Note: the PDK is modified. The flow below ran on IHP SG13G2 with a modified .lib file, in which the cells' delays, pin capacitances and power were randomly rescaled. The results are therefore not those of the original IHP SG13G2. The other PDK files (.lef, .gds, wire RC) are unchanged.

### config.mk
export PLATFORM = ihp-sg13g2
export DESIGN_NAME = ip_codma_ap_fifo_v2
export DESIGN_NICKNAME = d
export VERILOG_FILES = /design/src/rtl/ip_codma_fifo_pkg.sv /design/src/rtl/ip_codma_fifo_ptr.sv /design/src/rtl/ip_codma_ap_fifo_v2.sv
export SDC_FILE = /design/constraint.sdc
export NUM_CORES = 1
export LEC_CHECK = 0
export ABC_CLOCK_PERIOD_IN_PS = 3000
export BUFFER_PORTS_ARGS = -buffer_cell sg13g2_buf_2
export CAP_MARGIN = 20
export CORE_UTILIZATION = 50
export CTS_BUF_LIST = sg13g2_buf_4
export DETAILED_ROUTE_END_ITERATION = 8
export LIB_FILES = /design/modified/sg13g2_stdcell_typ_1p20V_25C.lib
export PLACE_DENSITY = 0.84
export SYNTH_ARGS = -nofsm -noshare
export SYNTH_HDL_FRONTEND = slang
export SYNTH_SLANG_ARGS = --single-unit
export TNS_END_PERCENT = 5
### constraint.sdc
create_clock -name clk_i -period 3 [get_ports clk_i]
set_input_delay 0.15 -clock clk_i [delete_from_list [all_inputs] [get_ports clk_i]]
set_output_delay 0.15 -clock clk_i [all_outputs]
set_load 0.01 [all_outputs]
### src/rtl/ip_codma_fifo_pkg.sv
// ip_codma_fifo_pkg: shared entry type and default sizes for the CODMA address-phase FIFO.
package ip_codma_fifo_pkg;
  localparam int CODMA_AP_FIFO_DEPTH_DEF = 4;
  localparam int CODMA_ADDR_W = 32;
  localparam int CODMA_SIZE_W = 3;
  typedef struct packed {
    logic read;
    logic write;
    logic [CODMA_ADDR_W-1:0] addr;
    logic [CODMA_SIZE_W-1:0] size;
  } codma_ap_entry_t;
endpackage

### src/rtl/ip_codma_fifo_ptr.sv
// ip_codma_fifo_ptr: wrap counter 0..DEPTH-1 with synchronous clear priority over increment.
module ip_codma_fifo_ptr #(
  parameter int DEPTH = 4,
  localparam int PW = (DEPTH > 1) ? $clog2(DEPTH) : 1
) (
  input  logic          clk_i,
  input  logic          reset_i,
  input  logic          inc_i,
  input  logic          clr_i,
  output logic [PW-1:0] ptr_o
);
  logic [PW-1:0] r_ptr;
  logic [PW-1:0] w_ptr_inc;
  assign w_ptr_inc = (r_ptr == PW'(DEPTH - 1)) ? '0 : r_ptr + 1'b1;
  always_ff @(posedge clk_i or posedge reset_i)
    if (reset_i) r_ptr <= '0;
    else r_ptr <= clr_i ? '0 : inc_i ? w_ptr_inc : r_ptr;
  assign ptr_o = r_ptr;
endmodule

### src/rtl/ip_codma_ap_fifo_v2.sv
// ip_codma_ap_fifo_v2: address-phase FIFO with valid/ready, flush, flags and any depth 1..16.
// Define CODMA_AP_FIFO_ERR_EN to make err_overflow_o, err_illegal_o and hwm_o live.
module ip_codma_ap_fifo_v2
  import ip_codma_fifo_pkg::*;
#(
  parameter int DEPTH = CODMA_AP_FIFO_DEPTH_DEF,
  parameter int ADDR_W = CODMA_ADDR_W,
  parameter int SIZE_W = CODMA_SIZE_W,
  parameter int AFULL_THRESH = 3,
  localparam int CW = $clog2(DEPTH + 1),
  localparam int PW = (DEPTH > 1) ? $clog2(DEPTH) : 1
) (
  input  logic              clk_i,
  input  logic              reset_i,
  input  logic              flush_i,
  input  logic              push_valid_i,
  output logic              push_ready_o,
  input  logic              push_read_i,
  input  logic              push_write_i,
  input  logic [ADDR_W-1:0] push_addr_i,
  input  logic [SIZE_W-1:0] push_size_i,
  output logic              pop_valid_o,
  input  logic              pop_ready_i,
  output logic              pop_read_o,
  output logic              pop_write_o,
  output logic [ADDR_W-1:0] pop_addr_o,
  output logic [SIZE_W-1:0] pop_size_o,
  output logic [CW-1:0]     count_o,
  output logic              full_o,
  output logic              empty_o,
  output logic              afull_o,
  output logic              err_overflow_o,
  output logic              err_illegal_o,
  output logic [CW-1:0]     hwm_o,
  input  logic              err_clr_i
);
  typedef struct packed {
    logic read;
    logic write;
    logic [ADDR_W-1:0] addr;
    logic [SIZE_W-1:0] size;
  } entry_t;
  entry_t        r_mem [DEPTH];
  logic [CW-1:0] r_count;
  logic [CW-1:0] w_count_next;
  logic [PW-1:0] w_wptr;
  logic [PW-1:0] w_rptr;
  logic          w_push;
  logic          w_pop;
  entry_t        w_head;
  assign push_ready_o = r_count < CW'(DEPTH);
  assign pop_valid_o  = r_count != '0;
  // flush suppresses both handshakes so nothing moves in the flush cycle
  assign w_push = push_valid_i && push_ready_o && !flush_i;
  assign w_pop  = pop_valid_o && pop_ready_i && !flush_i;
  assign w_count_next = flush_i ? '0 : r_count + CW'(w_push) - CW'(w_pop);
  ip_codma_fifo_ptr #(.DEPTH(DEPTH)) u_wptr (
    .clk_i(clk_i), .reset_i(reset_i), .inc_i(w_push), .clr_i(flush_i), .ptr_o(w_wptr)
  );
  ip_codma_fifo_ptr #(.DEPTH(DEPTH)) u_rptr (
    .clk_i(clk_i), .reset_i(reset_i), .inc_i(w_pop), .clr_i(flush_i), .ptr_o(w_rptr)
  );
  always_ff @(posedge clk_i or posedge reset_i)
    if (reset_i) r_count <= '0;
    else r_count <= w_count_next;
  always_ff @(posedge clk_i or posedge reset_i)
    if (reset_i) for (int i = 0; i < DEPTH; i++) r_mem[i] <= '0;
    else if (w_push) r_mem[w_wptr] <= '{push_read_i, push_write_i, push_addr_i, push_size_i};
  assign w_head      = r_mem[w_rptr];
  assign pop_read_o  = w_head.read;
  assign pop_write_o = w_head.write;
  assign pop_addr_o  = w_head.addr;
  assign pop_size_o  = w_head.size;
  assign count_o = r_count;
  assign full_o  = r_count == CW'(DEPTH);
  assign empty_o = r_count == '0;
  assign afull_o = r_count >= CW'(AFULL_THRESH);
`ifdef CODMA_AP_FIFO_ERR_EN
  logic          r_ovf;
  logic          r_ill;
  logic [CW-1:0] r_hwm;
  logic          w_ovf_set;
  logic          w_ill_set;
  assign w_ovf_set = push_valid_i && !push_ready_o;
  assign w_ill_set = w_push && (push_read_i == push_write_i);
  always_ff @(posedge clk_i or posedge reset_i)
    if (reset_i) begin
      r_ovf <= 1'b0;
      r_ill <= 1'b0;
      r_hwm <= '0;
    end else begin
      r_ovf <= w_ovf_set | (r_ovf & ~err_clr_i);
      r_ill <= w_ill_set | (r_ill & ~err_clr_i);
      r_hwm <= err_clr_i ? '0 : (w_count_next > r_hwm) ? w_count_next : r_hwm;
    end
  assign err_overflow_o = r_ovf;
  assign err_illegal_o  = r_ill;
  assign hwm_o          = r_hwm;
`else
  logic w_unused_err_clr;
  assign w_unused_err_clr = err_clr_i;
  assign err_overflow_o = 1'b0;
  assign err_illegal_o  = 1'b0;
  assign hwm_o          = '0;
`endif
endmodule

### ihp-sg13g2_excerpts/config.mk
# Excerpt of ihp-sg13g2/config.mk
# The design's config.mk overrides what is set with ?=.
export DONT_USE_CELLS += \
sg13g2_lgcp_1 \
sg13g2_sighold \
sg13g2_slgcp_1 \
sg13g2_dfrbp_2
export MIN_ROUTING_LAYER    ?= Metal2
export MAX_ROUTING_LAYER    ?= Metal5
### ihp-sg13g2_excerpts/tech.lef
# Excerpt of ihp-sg13g2/lef/sg13g2_tech.lef
LAYER Metal1
  TYPE ROUTING ;
  DIRECTION HORIZONTAL ;
  PITCH 0.42 ;
  WIDTH 0.16 ;
END Metal1
LAYER Metal2
  TYPE ROUTING ;
  DIRECTION VERTICAL ;
  PITCH 0.48 ;
  WIDTH 0.20 ;
END Metal2
LAYER Metal3
  TYPE ROUTING ;
  DIRECTION HORIZONTAL ;
  PITCH 0.42 ;
  WIDTH 0.20 ;
END Metal3
LAYER Metal4
  TYPE ROUTING ;
  DIRECTION VERTICAL ;
  PITCH 0.48 ;
  WIDTH 0.20 ;
END Metal4
LAYER Metal5
  TYPE ROUTING ;
  DIRECTION HORIZONTAL ;
  PITCH 0.42 ;
  WIDTH 0.20 ;
END Metal5
# Excerpt of ihp-sg13g2/lef/sg13g2_stdcell.lef
SITE CoreSite
  CLASS CORE ;
  SIZE 0.48 BY 3.78 ;
END CoreSite
### ihp-sg13g2_excerpts/setRC.tcl
# Excerpt of ihp-sg13g2/setRC.tcl
# kohm/um and pF/um, for estimates until the routed wires are extracted.
set_layer_rc -layer Metal2 -resistance 2.53519E-03 -capacitance 1.69121E-04
set_layer_rc -layer Metal3 -resistance 1.54329E-03 -capacitance 1.82832E-04
set_layer_rc -layer Metal4 -resistance 6.31424E-04 -capacitance 1.66454E-04
set_layer_rc -layer Metal5 -resistance 6.84051E-04 -capacitance 8.57431E-05
set_wire_rc -signal -resistance 2.07259E-03 -capacitance 1.73072E-04
set_wire_rc -clock -resistance 2.48603E-03 -capacitance 1.44812E-04
### ihp-sg13g2_excerpts/modified/cells.lib
/* modified .lib: these are not the original PDK's values */
/* An excerpt, not the whole library; the values are the modified ones that the flow read. Cells:
   for some kinds of gate, the type with the most total area after synthesis of run 1. Some cells of
   the worst setup path after layout of run 1 are included. Some of that path's arcs have their
   delay table, with only the index points near the path's slews and loads. Where several tables fit
   an arc's edges, the slowest sets its delay; tables that set no delay on this path are left out.
   Further tables are examples, with their first few index points only. Everything else is left out.
   */
/* /design/modified/sg13g2_stdcell_typ_1p20V_25C.lib (modified) */
library (sg13g2_stdcell_typ_1p20V_25C) {
  delay_model : table_lookup;
  capacitive_load_unit (1,pf);
  leakage_power_unit : "1pW";
  time_unit : "1ns";
  voltage_unit : "1V";
  nom_voltage : 1.2;
  power_lut_template (POWER_7x7ds1) {
    variable_1 : input_transition_time;
    variable_2 : total_output_net_capacitance;
  }
  lu_table_template (TIMING_DELAY_7x7ds1) {
    variable_1 : input_net_transition;
    variable_2 : total_output_net_capacitance;
  }
  power_lut_template (passive_POWER_7x1ds1) {
    variable_1 : input_transition_time;
  }
  cell (sg13g2_a21oi_1) {
    area : 9.072;
    cell_leakage_power : 146.531;
    pin (Y) {
      direction : "output";
      function : "!((A1*A2)+B1)";
      max_capacitance : 0.3;
      timing () {
        related_pin : "A1";
        timing_sense : negative_unate;
        timing_type : combinational;
        cell_rise (TIMING_DELAY_7x7ds1) {
          index_1 ("0.0186, 0.0966");
          index_2 ("0.001, 0.0234, 0.039");
          values ( \
            "0.0356518, 0.135814, 0.204239", \
            "0.0552123, 0.160483, 0.22923" \
          );
        }
      }
    }
    pin (A1) {
      direction : "input";
      capacitance : 0.00352629;
    }
    pin (A2) {
      direction : "input";
      capacitance : 0.0035679;
    }
    pin (B1) {
      direction : "input";
      capacitance : 0.0033676;
    }
  }
  cell (sg13g2_buf_1) {
    area : 7.2576;
    pin (X) {
      direction : "output";
      function : "A";
      max_capacitance : 0.3;
      timing () {
        related_pin : "A";
        timing_sense : positive_unate;
        timing_type : combinational;
        cell_rise (TIMING_DELAY_7x7ds1) {
          index_1 ("0.0186, 0.0966, 0.174, 0.3294, 0.6408");
          index_2 ("0.0234, 0.039, 0.0648, 0.108");
          values ( \
            "0.101477, 0.139824, 0.203121, 0.308853", \
            "0.131321, 0.16973, 0.232927, 0.338821", \
            "0.150286, 0.188622, 0.251926, 0.357678", \
            "0.17838, 0.216644, 0.279661, 0.38529", \
            "0.219127, 0.257063, 0.320001, 0.425236" \
          );
        }
      }
    }
    pin (A) {
      direction : "input";
      capacitance : 0.0026029;
    }
  }
  cell (sg13g2_buf_16) {
    area : 45.36;
    cell_leakage_power : 1939.55;
    pin (X) {
      direction : "output";
      function : "A";
      max_capacitance : 4.8;
      internal_power () {
        related_pin : "A";
        rise_power (POWER_7x7ds1) {
          index_1 ("0.0186, 0.0966");
          index_2 ("0.001, 0.3744, 0.624");
          values ( \
            "0.058598, 0.0652098, 0.0656506", \
            "0.0576766, 0.0622658, 0.0637888" \
          );
        }
      }
    }
    pin (A) {
      direction : "input";
      capacitance : 0.0196074;
    }
  }
  cell (sg13g2_buf_2) {
    area : 9.072;
    pin (X) {
      direction : "output";
      function : "A";
      max_capacitance : 0.6;
      timing () {
        related_pin : "A";
        timing_sense : positive_unate;
        timing_type : combinational;
        cell_fall (TIMING_DELAY_7x7ds1) {
          index_1 ("0.0186, 0.0966");
          index_2 ("0.001, 0.0468");
          values ( \
            "0.053722, 0.10786", \
            "0.0856493, 0.140931" \
          );
        }
      }
    }
    pin (A) {
      direction : "input";
      capacitance : 0.00301215;
    }
  }
  cell (sg13g2_dfrbpq_1) {
    area : 48.9888;
    cell_leakage_power : 627.935;
    pin (Q) {
      direction : "output";
      function : "IQ";
      max_capacitance : 0.3;
      timing () {
        related_pin : "CLK";
        timing_sense : non_unate;
        timing_type : rising_edge;
        cell_rise (TIMING_DELAY_7x7ds1) {
          index_1 ("0.0186, 0.0966");
          index_2 ("0.0234, 0.039");
          values ( \
            "0.132934, 0.158923", \
            "0.155821, 0.18188" \
          );
        }
      }
    }
    pin (CLK) {
      direction : "input";
      capacitance : 0.00304665;
      internal_power () {
        rise_power (passive_POWER_7x1ds1) {
          index_1 ("0.0186, 0.0966");
          values ( \
            "0.00817463, 0.00788877" \
          );
        }
      }
    }
    pin (D) {
      direction : "input";
      capacitance : 0.00156158;
    }
    pin (RESET_B) {
      direction : "input";
      capacitance : 0.00559533;
    }
    ff (IQ,IQN) {
      clear : "RESET_B'";
      clocked_on : "CLK";
      next_state : "D";
    }
  }
  cell (sg13g2_inv_1) {
    area : 5.4432;
    cell_leakage_power : 95.7649;
    pin (Y) {
      direction : "output";
      function : "!(A)";
      max_capacitance : 0.3;
      timing () {
        related_pin : "A";
        timing_sense : negative_unate;
        timing_type : combinational;
        cell_rise (TIMING_DELAY_7x7ds1) {
          index_1 ("0.0186, 0.0966, 0.174");
          index_2 ("0.001, 0.0234, 0.039");
          values ( \
            "0.0197421, 0.081501, 0.123012", \
            "0.0382401, 0.122284, 0.165448", \
            "0.0474809, 0.154589, 0.202788" \
          );
        }
      }
    }
    pin (A) {
      direction : "input";
      capacitance : 0.00361299;
    }
  }
  cell (sg13g2_mux2_1) {
    area : 18.144;
    cell_leakage_power : 226.632;
    pin (X) {
      direction : "output";
      function : "(!S*A0)+(S*A1)";
      max_capacitance : 0.3;
      internal_power () {
        related_pin : "S";
        rise_power (POWER_7x7ds1) {
          index_1 ("0.0186, 0.0966");
          index_2 ("0.001, 0.0234");
          values ( \
            "0.0087137, 0.00907908", \
            "0.00862601, 0.00897286" \
          );
        }
      }
    }
    pin (A0) {
      direction : "input";
      capacitance : 0.00375374;
    }
    pin (A1) {
      direction : "input";
      capacitance : 0.00389422;
    }
    pin (S) {
      direction : "input";
      capacitance : 0.00681792;
    }
  }
  cell (sg13g2_mux4_1) {
    area : 38.1024;
    pin (X) {
      direction : "output";
      function : "(A0*(!S0*!S1))+(A1*(S0*!S1))+(A2*(!S0*S1))+(A3*(S0*S1))";
      max_capacitance : 0.3;
      timing () {
        related_pin : "S1";
        timing_sense : negative_unate;
        timing_type : combinational;
        when : "(A1 * !A3 * S0)";
        cell_fall (TIMING_DELAY_7x7ds1) {
          index_1 ("0.174, 0.3294");
          index_2 ("0.001, 0.0234");
          values ( \
            "0.127677, 0.188634", \
            "0.150895, 0.211903" \
          );
        }
      }
    }
    pin (A0) {
      direction : "input";
      capacitance : 0.00375624;
    }
    pin (A1) {
      direction : "input";
      capacitance : 0.00372565;
    }
    pin (A2) {
      direction : "input";
      capacitance : 0.00375442;
    }
    pin (A3) {
      direction : "input";
      capacitance : 0.00383779;
    }
    pin (S0) {
      direction : "input";
      capacitance : 0.0111359;
    }
    pin (S1) {
      direction : "input";
      capacitance : 0.00677437;
    }
  }
  cell (sg13g2_nand2_1) {
    area : 7.2576;
    cell_leakage_power : 149.492;
    pin (Y) {
      direction : "output";
      function : "!(A*B)";
      max_capacitance : 0.3;
      timing () {
        related_pin : "A";
        timing_sense : negative_unate;
        timing_type : combinational;
        cell_rise (TIMING_DELAY_7x7ds1) {
          index_1 ("0.0186, 0.0966, 0.174");
          index_2 ("0.001, 0.0234, 0.039");
          values ( \
            "0.0152211, 0.0581964, 0.0871643", \
            "0.0292828, 0.0867737, 0.116775", \
            "0.0363001, 0.109416, 0.143001" \
          );
        }
      }
    }
    pin (A) {
      direction : "input";
      capacitance : 0.00337654;
    }
    pin (B) {
      direction : "input";
      capacitance : 0.0034844;
    }
  }
  cell (sg13g2_nor2_1) {
    area : 7.2576;
    cell_leakage_power : 123.556;
    pin (Y) {
      direction : "output";
      function : "!(A+B)";
      max_capacitance : 0.3;
      timing () {
        related_pin : "A";
        timing_sense : negative_unate;
        timing_type : combinational;
        cell_rise (TIMING_DELAY_7x7ds1) {
          index_1 ("0.0186, 0.0966, 0.174");
          index_2 ("0.001, 0.0234");
          values ( \
            "0.0331388, 0.136604", \
            "0.0518324, 0.161192", \
            "0.0619897, 0.182645" \
          );
        }
      }
    }
    pin (A) {
      direction : "input";
      capacitance : 0.00310149;
    }
    pin (B) {
      direction : "input";
      capacitance : 0.00297744;
    }
  }
  cell (sg13g2_o21ai_1) {
    area : 9.072;
    cell_leakage_power : 121.574;
    pin (Y) {
      direction : "output";
      function : "!((A1+A2)*B1)";
      max_capacitance : 0.3;
      timing () {
        related_pin : "A1";
        timing_sense : negative_unate;
        timing_type : combinational;
        cell_rise (TIMING_DELAY_7x7ds1) {
          index_1 ("0.0186, 0.0966");
          index_2 ("0.001, 0.0234, 0.039");
          values ( \
            "0.0655047, 0.219154, 0.324364", \
            "0.0934413, 0.250911, 0.356399" \
          );
        }
      }
    }
    pin (A1) {
      direction : "input";
      capacitance : 0.00364127;
    }
    pin (A2) {
      direction : "input";
      capacitance : 0.00360785;
    }
    pin (B1) {
      direction : "input";
      capacitance : 0.0034664;
    }
  }
  cell (sg13g2_or4_1) {
    area : 14.5152;
    cell_leakage_power : 156.377;
    pin (X) {
      direction : "output";
      function : "(A+B+C+D)";
      max_capacitance : 0.3;
      timing () {
        related_pin : "A";
        timing_sense : positive_unate;
        timing_type : combinational;
        cell_rise (TIMING_DELAY_7x7ds1) {
          index_1 ("0.0186, 0.0966, 0.174");
          index_2 ("0.001, 0.0234, 0.039");
          values ( \
            "0.0506625, 0.102893, 0.136032", \
            "0.0829725, 0.135089, 0.168238", \
            "0.105299, 0.158341, 0.191371" \
          );
        }
      }
    }
    pin (A) {
      direction : "input";
      capacitance : 0.00341596;
    }
    pin (B) {
      direction : "input";
      capacitance : 0.00329624;
    }
    pin (C) {
      direction : "input";
      capacitance : 0.00325299;
    }
    pin (D) {
      direction : "input";
      capacitance : 0.00314462;
    }
  }
  cell (sg13g2_tielo) {
    area : 7.2576;
    cell_leakage_power : 49.7493;
    pin (L_LO) {
      direction : "output";
      function : "0";
    }
  }
  cell (sg13g2_xnor2_1) {
    area : 14.5152;
    cell_leakage_power : 171.395;
    pin (Y) {
      direction : "output";
      function : "!(A^B)";
      max_capacitance : 0.3;
      timing () {
        related_pin : "A";
        timing_sense : non_unate;
        timing_type : combinational;
        cell_rise (TIMING_DELAY_7x7ds1) {
          index_1 ("0.0186, 0.0966");
          index_2 ("0.001, 0.0234, 0.039");
          values ( \
            "0.0462367, 0.158453, 0.234895", \
            "0.0696471, 0.185796, 0.262547" \
          );
        }
      }
    }
    pin (A) {
      direction : "input";
      capacitance : 0.0062964;
    }
    pin (B) {
      direction : "input";
      capacitance : 0.00569891;
    }
  }
}
The following results are with the modified .lib, not the original.
# ---- Use of the excerpt's cells after synthesis of run 1
# cell count total_area_um2
set synth_cells_by_type {}
lappend synth_cells_by_type {dfrbpq_1 155 7593.3}
lappend synth_cells_by_type {mux2_1 136 2467.6}
lappend synth_cells_by_type {mux4_1 37 1409.8}
lappend synth_cells_by_type {buf_16 7 317.5}
lappend synth_cells_by_type {buf_1 9 65.3}
lappend synth_cells_by_type {a21oi_1 6 54.4}
lappend synth_cells_by_type {buf_2 6 54.4}
lappend synth_cells_by_type {nor2_1 7 50.8}
lappend synth_cells_by_type {xnor2_1 3 43.5}
lappend synth_cells_by_type {inv_1 5 27.2}
lappend synth_cells_by_type {o21ai_1 3 27.2}
lappend synth_cells_by_type {nand2_1 3 21.8}
lappend synth_cells_by_type {or4_1 1 14.5}
lappend synth_cells_by_type {tielo 1 7.3}
lappend synth_cells_by_type {{other types (15)} 45 782.0}
lappend synth_cells_by_type {total 424 12936.6}

# ---- Cell delays on the worst setup path of the routed design of run 1
# With extracted wires. A load is pins plus wire; the timer also models wire resistance, so a delay can differ from the table's value at that load.
dict set report layout_path_start {
  path_type {register to output}
  launch_clk_at_ns 0.3585
}
# cell arc edges input_wire_delay_ns in_slew_ns output_load_pF cell_delay_ns
set layout_arcs {}
lappend layout_arcs {dfrbpq_1 {CLK -> Q} {rise -> rise} 0.0000 0.0377 0.0358 0.1588}
lappend layout_arcs {buf_1 {A -> X} {rise -> rise} 0.0008 0.0904 0.0857 0.2810}
lappend layout_arcs {buf_1 {A -> X} {rise -> rise} 0.0014 0.3092 0.0628 0.2704}
lappend layout_arcs {buf_1 {A -> X} {rise -> rise} 0.0012 0.2289 0.0546 0.2361}
lappend layout_arcs {mux4_1 {S1 -> X} {rise -> fall} 0.0004 0.1998 0.0120 0.1613}
lappend layout_arcs {buf_2 {A -> X} {fall -> fall} 0.0002 0.0579 0.0140 0.0853}
dict set report layout_path_end {
  t_arrival_ns 1.5557
  required_time_ns 2.8500
  slack_ns 1.2943
}

The following results are with the modified .lib, not the original.
==> results of run 1 <==
## what timing repair did
action	4_1_cts	5_1_grt
hold buffers	39	0
gates resized for setup	0	0
setup endpoints to repair	0	0
hold endpoints to repair	152	0
## worst max path at each step
stage                          endpoint  slack, ns  depth (start not counted)
final                       pop_write_o       1.29                          5
after global routing      pop_addr_o[9]       1.17                          5
after CTS                 pop_addr_o[9]       1.26                          5
after detailed placement     r_mem[109]       1.41                          7
after global placement        r_mem[92]       1.47                          7
after floorplan              count_o[0]       0.13                          1
## stage by stage
step                      utilization  hold slack [ns]  power (W)
final                          0.5817          0.05029   0.004756
after CTS                      0.5817          0.02613   0.004774
after global placement         0.5277           0.2028   0.003653
after floorplan                     -           0.1973   0.003445
after detailed placement       0.5277           0.2040   0.003712
after global routing           0.5817          0.01697   0.004963
## cell usage after synthesis
master / n / area share
dfrbpq_1: 155 / 0.59
nand3_1: 1 / 0.00070
mux4_1: 37 / 0.11
nor2b_1: 4 / 0.0028
nor3_1: 1 / 0.00070
or2_1: 1 / 0.00070
buf_4: 3 / 0.0034
or4_1: 1 / 0.0011
xor2_1: 1 / 0.0011
mux2_1: 136 / 0.19
nor4_2: 1 / 0.0017
buf_2: 6 / 0.0042
nand2_1: 3 / 0.0017
o21ai_1: 3 / 0.0021
nand2_2: 1 / 0.00084
mux2_2: 14 / 0.022
a21oi_1: 6 / 0.0042
buf_16: 7 / 0.025
nor2_1: 7 / 0.0039
nor2b_2: 1 / 0.00098
buf_8: 11 / 0.020
a22oi_1: 1 / 0.00084
nand2b_1: 2 / 0.0014
buf_1: 9 / 0.0050
xnor2_1: 3 / 0.0034
nand2b_2: 1 / 0.0011
inv_1: 5 / 0.0021
nor3_2: 2 / 0.0025
tielo: 1 / 0.00056
## tightest hold or removal path, delay by kind of cell
family / cells / cell delay [ns]
compound gates: 2 / 0.10
buf+inv: 1 / 0.08
simple gates: 1 / 0.05
## metal layers
| metal | track usage | vias to the layer above | part of all wire |
|---|---|---|---|
| Metal1 | - | 2124 | - |
| Metal2 | 0.1885 | 2015 | 0.53 |
| Metal3 | 0.1250 | 16 | 0.47 |
| Metal4 | 0 | 0 | 0.0029 |
| Metal5 | 0 | - | 0 |
## cells by family (layout without fill, tap and decap cells)
group / Yosys count / after routing
buffers and inverters: 41 / 242
DFF: 155 / 155
xor gates and xnor gates: 4 / 4
and+or+nand+nor: 26 / 26
other: 1 / 5
AOI/OAI and AO/OA: 10 / 10
muxes: 187 / 187
## registers in the layout, summed over array words and instances, names as in the netlist
register / flops
count_o: 3
r_mem: 148
u_rptr.ptr_o: 2
u_wptr.ptr_o: 2
## power groups by stage
stage          combinational (W)  sequential (W)  clock (W)
2_1_floorplan           0.000600         0.00284          0
3_3_place_gp            0.000777         0.00288          0
3_5_place_dp            0.000797         0.00291          0
4_1_cts                 0.000832         0.00289    0.00105
5_1_grt                 0.000887         0.00294    0.00114
6_report                0.000821         0.00289    0.00104
## cells in the final DEF (no fill, tap or decap)
cell | Yosys | layout
nand2_2 | 1 | 1
nor3_1 | 1 | 1
nor4_2 | 1 | 1
buf_4 | 3 | 49
nor2b_2 | 1 | 1
dfrbpq_1 | 155 | 155
or2_1 | 1 | 1
inv_1 | 5 | 10
nor3_2 | 2 | 2
buf_1 | 9 | 56
a22oi_1 | 1 | 1
nand2b_2 | 1 | 1
tielo | 1 | 5
xor2_1 | 1 | 1
o21ai_1 | 3 | 3
a21oi_1 | 6 | 6
dlygate4sd3_1 | 0 | 39
buf_2 | 6 | 88
nor2b_1 | 4 | 4
or4_1 | 1 | 1
nand3_1 | 1 | 1
nand2_1 | 3 | 3
nor2_1 | 7 | 7
mux2_2 | 14 | 14
xnor2_1 | 3 | 3
mux4_1 | 37 | 37
nand2b_1 | 2 | 2
mux2_1 | 136 | 136
## area by class of cell
class / instances / area, um2
Fill cell: 1180 / 10650
Sequential cell: 155 / 7593
Multi-Input combinational cell: 227 / 4569
Timing Repair Buffer: 183 / 1842
Clock buffer: 49 / 711.2
Tie cell: 5 / 36.29
Clock inverter: 5 / 27.22
Inverter: 5 / 27.22
==> summary.txt, run 1 <==
Placer Congestion = 0.5458
Design area = 14810 um2
Cts bufs inserted = 49
R2R depth = 6
Clk Latency, worst-skew pair = 0.36 ns
Slowest cell on the critical path = buf_1
Final min period = 1.706 ns
Least-Margin Pin Slew = 0.5041 ns
Yosys cell types = 29
VDD IR-drop max = 2.502 mV
DR WL/cell = 34.24 um
Worst-case clock buffer depth = 3
FF-to-FF End = r_mem[109]
N_diodes = 0
Crit path top cell by count = buf_1
Dpl cell area = 13430 um2
Nets@finish = 669
Worst path cell trace = buf_1, buf_1, buf_1, mux4_1, buf_2
Initial DRC count = 167
Worst Skew = 0.01112 ns
Worst Hold Path Cells = 4
WL final = 21540 um
Violations in the final reports = fanout limit
Fin crit share = 0.5686
Core Area = 25450 um2
RSZ-0062 raised after global routing = no
Main combinational cell family by area after synthesis = multiplexers
Comb pwr share = 0.173
Via density = 6.606
Initial Utilization = 0.5083
Routed vias = 4155
DRT Pass-1 Iters = 4
Synth warn = 1
Fin cells = 629
Final setup margin = 1.294 ns
Fmax = 0.5863 GHz
Critical path class = reg -> out
Antenna Nets Post-Route = 0
Max-fanout violation count = 1
Minimum setup slack among reg-to-reg paths = 1.62 ns
Critical R2R Launch = count_o[2]
Top Ports = 93
Seq cells post-synth = 155
Max cap viols = 0
Tap Count = 0
Clock power frac = 0.219
Total gr overflow = 0
Final setup viols = 0
Clk slew on worst S/H paths = 0.04 ns
Internal power consumption = 0.003638 W
Initial antenna violation count = 0
CTS root buffer = buf_4
Critical Path End Type = output pin
Slew margin rel. = 0.7990
Worst hold endpoint = count_o[2]
Place WS = 1.413 ns
H-tree levels = 5
Share of layout cells above drive strength 1 = 0.2496
Number of global-route vias before repair = 4732
Synthesized area per cell = 30.51 um2
Metal3 WL = 10040 um
Row cnt = 42
Total track usage = 0.07666
Crit path largest cell delay = 0.28 ns
Slew Viols, Final = 0
Mux contribution to synthesized area = 0.3213
Mapped Cells = 424
Simple-Gate Fraction of Synth Area = 0.02020
Reg power frac = 0.608
Crit path required time = 2.85 ns
Wire length on Metal2 = 11440 um
Setup TNS after final layout = 0 ns
Xor and xnor fraction of the mapped netlist area = 0.004488
Worst Path Buf+Inv = 4
Post-CTS setup buffer count = 0
Die Width = 195.9 um
Die height = 195.9 um
Largest net degree at the start of global routing = 17
Net Sw Frac = 0.2349
Clk sinks = 155
Crit start category = register
DIE AREA = 38360 um2
Synthesized cell area = 12940 um2
Area Overhead vs Synth = 14.45%
Family with the most delay on the worst path = buffers and inverters
Sw Pwr = 0.001117 W
Critical path peak fanout = 7
DR WL Metal4 = 63 um
Arrival time at the worst endpoint = 1.56 ns
Compound-gate portion of the synthesized area = 0.007150
Register area share after synthesis = 0.5870
Global-route wire length before repair = 33730 um
Worst hold path class = in -> reg
Start point of the worst hold path = push_valid_i
DR DRC count = 0
Hold Vio Cnt, Final = 0
Power Dens Cells = 321.2 nW/um2
CTS tree = built
Crit. Startpoint = u_rptr.ptr_o[1]
Dpl cells = 536
Leakage = 740.2 nW
Status = finished, violations left
Hpwl dp = 15510 um
Port Buffers = 86
Power figures use the tool's default switching activity.
==> run 2: changes to the inputs <==
- ABC_CLOCK_PERIOD_IN_PS: 3000 -> 1580
- PLACE_DENSITY: 0.84 -> 0.81
- clock period: 3 -> 1.58 ns (I/O delays scaled with it)
The following results are with the modified .lib, not the original.
==> summary.txt, run 2 (same netlist as run 1, synthesis figures left out) <==
Total gr overflow = 0
Number of flip-flops in the largest register = 148
Placer Congestion = 0.5369
RSZ-0062 raised after global routing = no
Top Ports = 93
Area of the multi-input gates = 4569 um2
Fin crit share = 0.8412
Die Width = 195.9 um
Hpwl dp = 15560 um
Share of layout cells above drive strength 1 = 0.2806
H-tree levels = 5
FILL cells = 1196
Metal3 WL = 10060 um
Final min period = 1.329 ns
Max cap viols = 0
CTS tree = built
Area Overhead vs Synth = 15.82%
Worst-case clock buffer depth = 3
Hold Vio Cnt, Final = 0
Power Dens Cells = 600.9 nW/um2
Crit start category = register
DIE AREA = 38360 um2
Critical path class = reg -> out
Core Area = 25450 um2
VDD IR-drop max = 5.780 mV
Critical path peak fanout = 8
Cts bufs inserted = 49
Slowest cell on the critical path = dfrbpq_1
Max-fanout violation count = 1
Arrival time at the worst endpoint = 1.25 ns
Wire length on Metal2 = 11660 um
Leakage = 730.2 nW
Number of global-route vias before repair = 4804
Port Buffers = 86
Final setup viols = 0
Worst hold margin = 0.2083 ns
Clk slew on worst S/H paths = 0.04 ns
Tap Count = 0
Clk sinks = 155
Critical R2R Launch = count_o[2]
Status = finished, violations left
Least-Margin Pin Slew = 0.2878 ns
Routed vias = 4140
Row cnt = 42
Setup TNS after final layout = 0 ns
Family with the most delay on the worst path = buffers and inverters
Largest net degree at the start of global routing = 17
Reg area = 7593 um2
Global-route wire length before repair = 34350 um
Via density = 6.489
Most flops, register = r_mem
N_diodes = 0
Antenna Nets Post-Route = 0
Die height = 195.9 um
Commonest non-fill, non-tap cell in the layout = dfrbpq_1
Crit path required time = 1.50 ns
Nets@finish = 678
Crit. Startpoint = u_rptr.ptr_o[0]
Slew margin rel. = 0.8852
WL final = 21850 um
DRT Pass-1 Iters = 4
Total track usage = 0.07774
Worst Skew = 0.008532 ns
Most frequent cells in the layout = dfrbpq_1, mux2_1, buf_2
Start point of the worst hold path = r_mem[40]
Critical Path End Type = output pin
Worst Path Buf+Inv = 3
DR DRC count = 0
Crit path largest cell delay = 0.23 ns
Initial DRC count = 131
Final core utilization = 0.5887
Initial Utilization = 0.5083
Slew Viols, Final = 0
Clk Latency, worst-skew pair = 0.35 ns
DR WL/cell = 34.25 um
Violations in the final reports = fanout limit
DR WL Metal4 = 135 um
Worst path cell trace = buf_2, buf_2, mux4_1, buf_2
Crit path top cell by count = buf_2
Fmax = 0.7524 GHz
Initial antenna violation count = 0
CTS root buffer = buf_4
Worst hold path class = reg -> reg
## run 2: metal layers
metal,share of wire,track usage
Metal2,0.53,0.1890
Metal3,0.46,0.1272
Metal4,0.0062,0.001506
Metal5,0,0
## run 2: final timing paths
path	end	slack, ns	depth (start not counted)
worst max-delay path	pop_addr_o[22]	0.25	4
worst min-delay path	r_mem[40]	0.21	1
worst max register to register	r_mem[82]	0.51	5
worst min register to register	r_mem[40]	0.21	1
max in group asynchronous	r_mem[1]	0.82	5
min in group asynchronous	r_mem[20]	0.28	3
## run 2: area by class of cell
cell class,instances,area share
inverters,5,0.001938
clock buffers,49,0.04747
multi-input cells,227,0.3049
clock inverters,5,0.001816
tie cells,5,0.002422
flip-flops and latches,155,0.5068
repair buffers,192,0.1347
## run 2: stage by stage
step | power [W] | instance area, um2 | std cells | setup slack (ns)
after floorplan | 0.006516 | 12970 | 428 | 0.06085
after global placement | 0.006942 | 13580 | 543 | 0.4416
after detailed placement | 0.007051 | 13580 | 543 | 0.4003
after CTS | 0.009049 | 14980 | 638 | 0.2111
after global routing | 0.009422 | 14980 | 638 | 0.1493
final | 0.009003 | 14980 | 638 | 0.2510
## run 2: timing repair
item                      CTS  global route
hold endpoints to repair  155             0
gates resized for setup     0             0
hold buffers               41             0
setup buffers               0             0
## run 2: report_power, final
| group | switching (W) | total [W] | internal [W] |
|---|---|---|---|
| combinational | 0.000585 | 0.00157 | 0.000987 |
| clock | 0.00103 | 0.00194 | 0.000913 |
| sequential | 0.000469 | 0.00549 | 0.00502 |
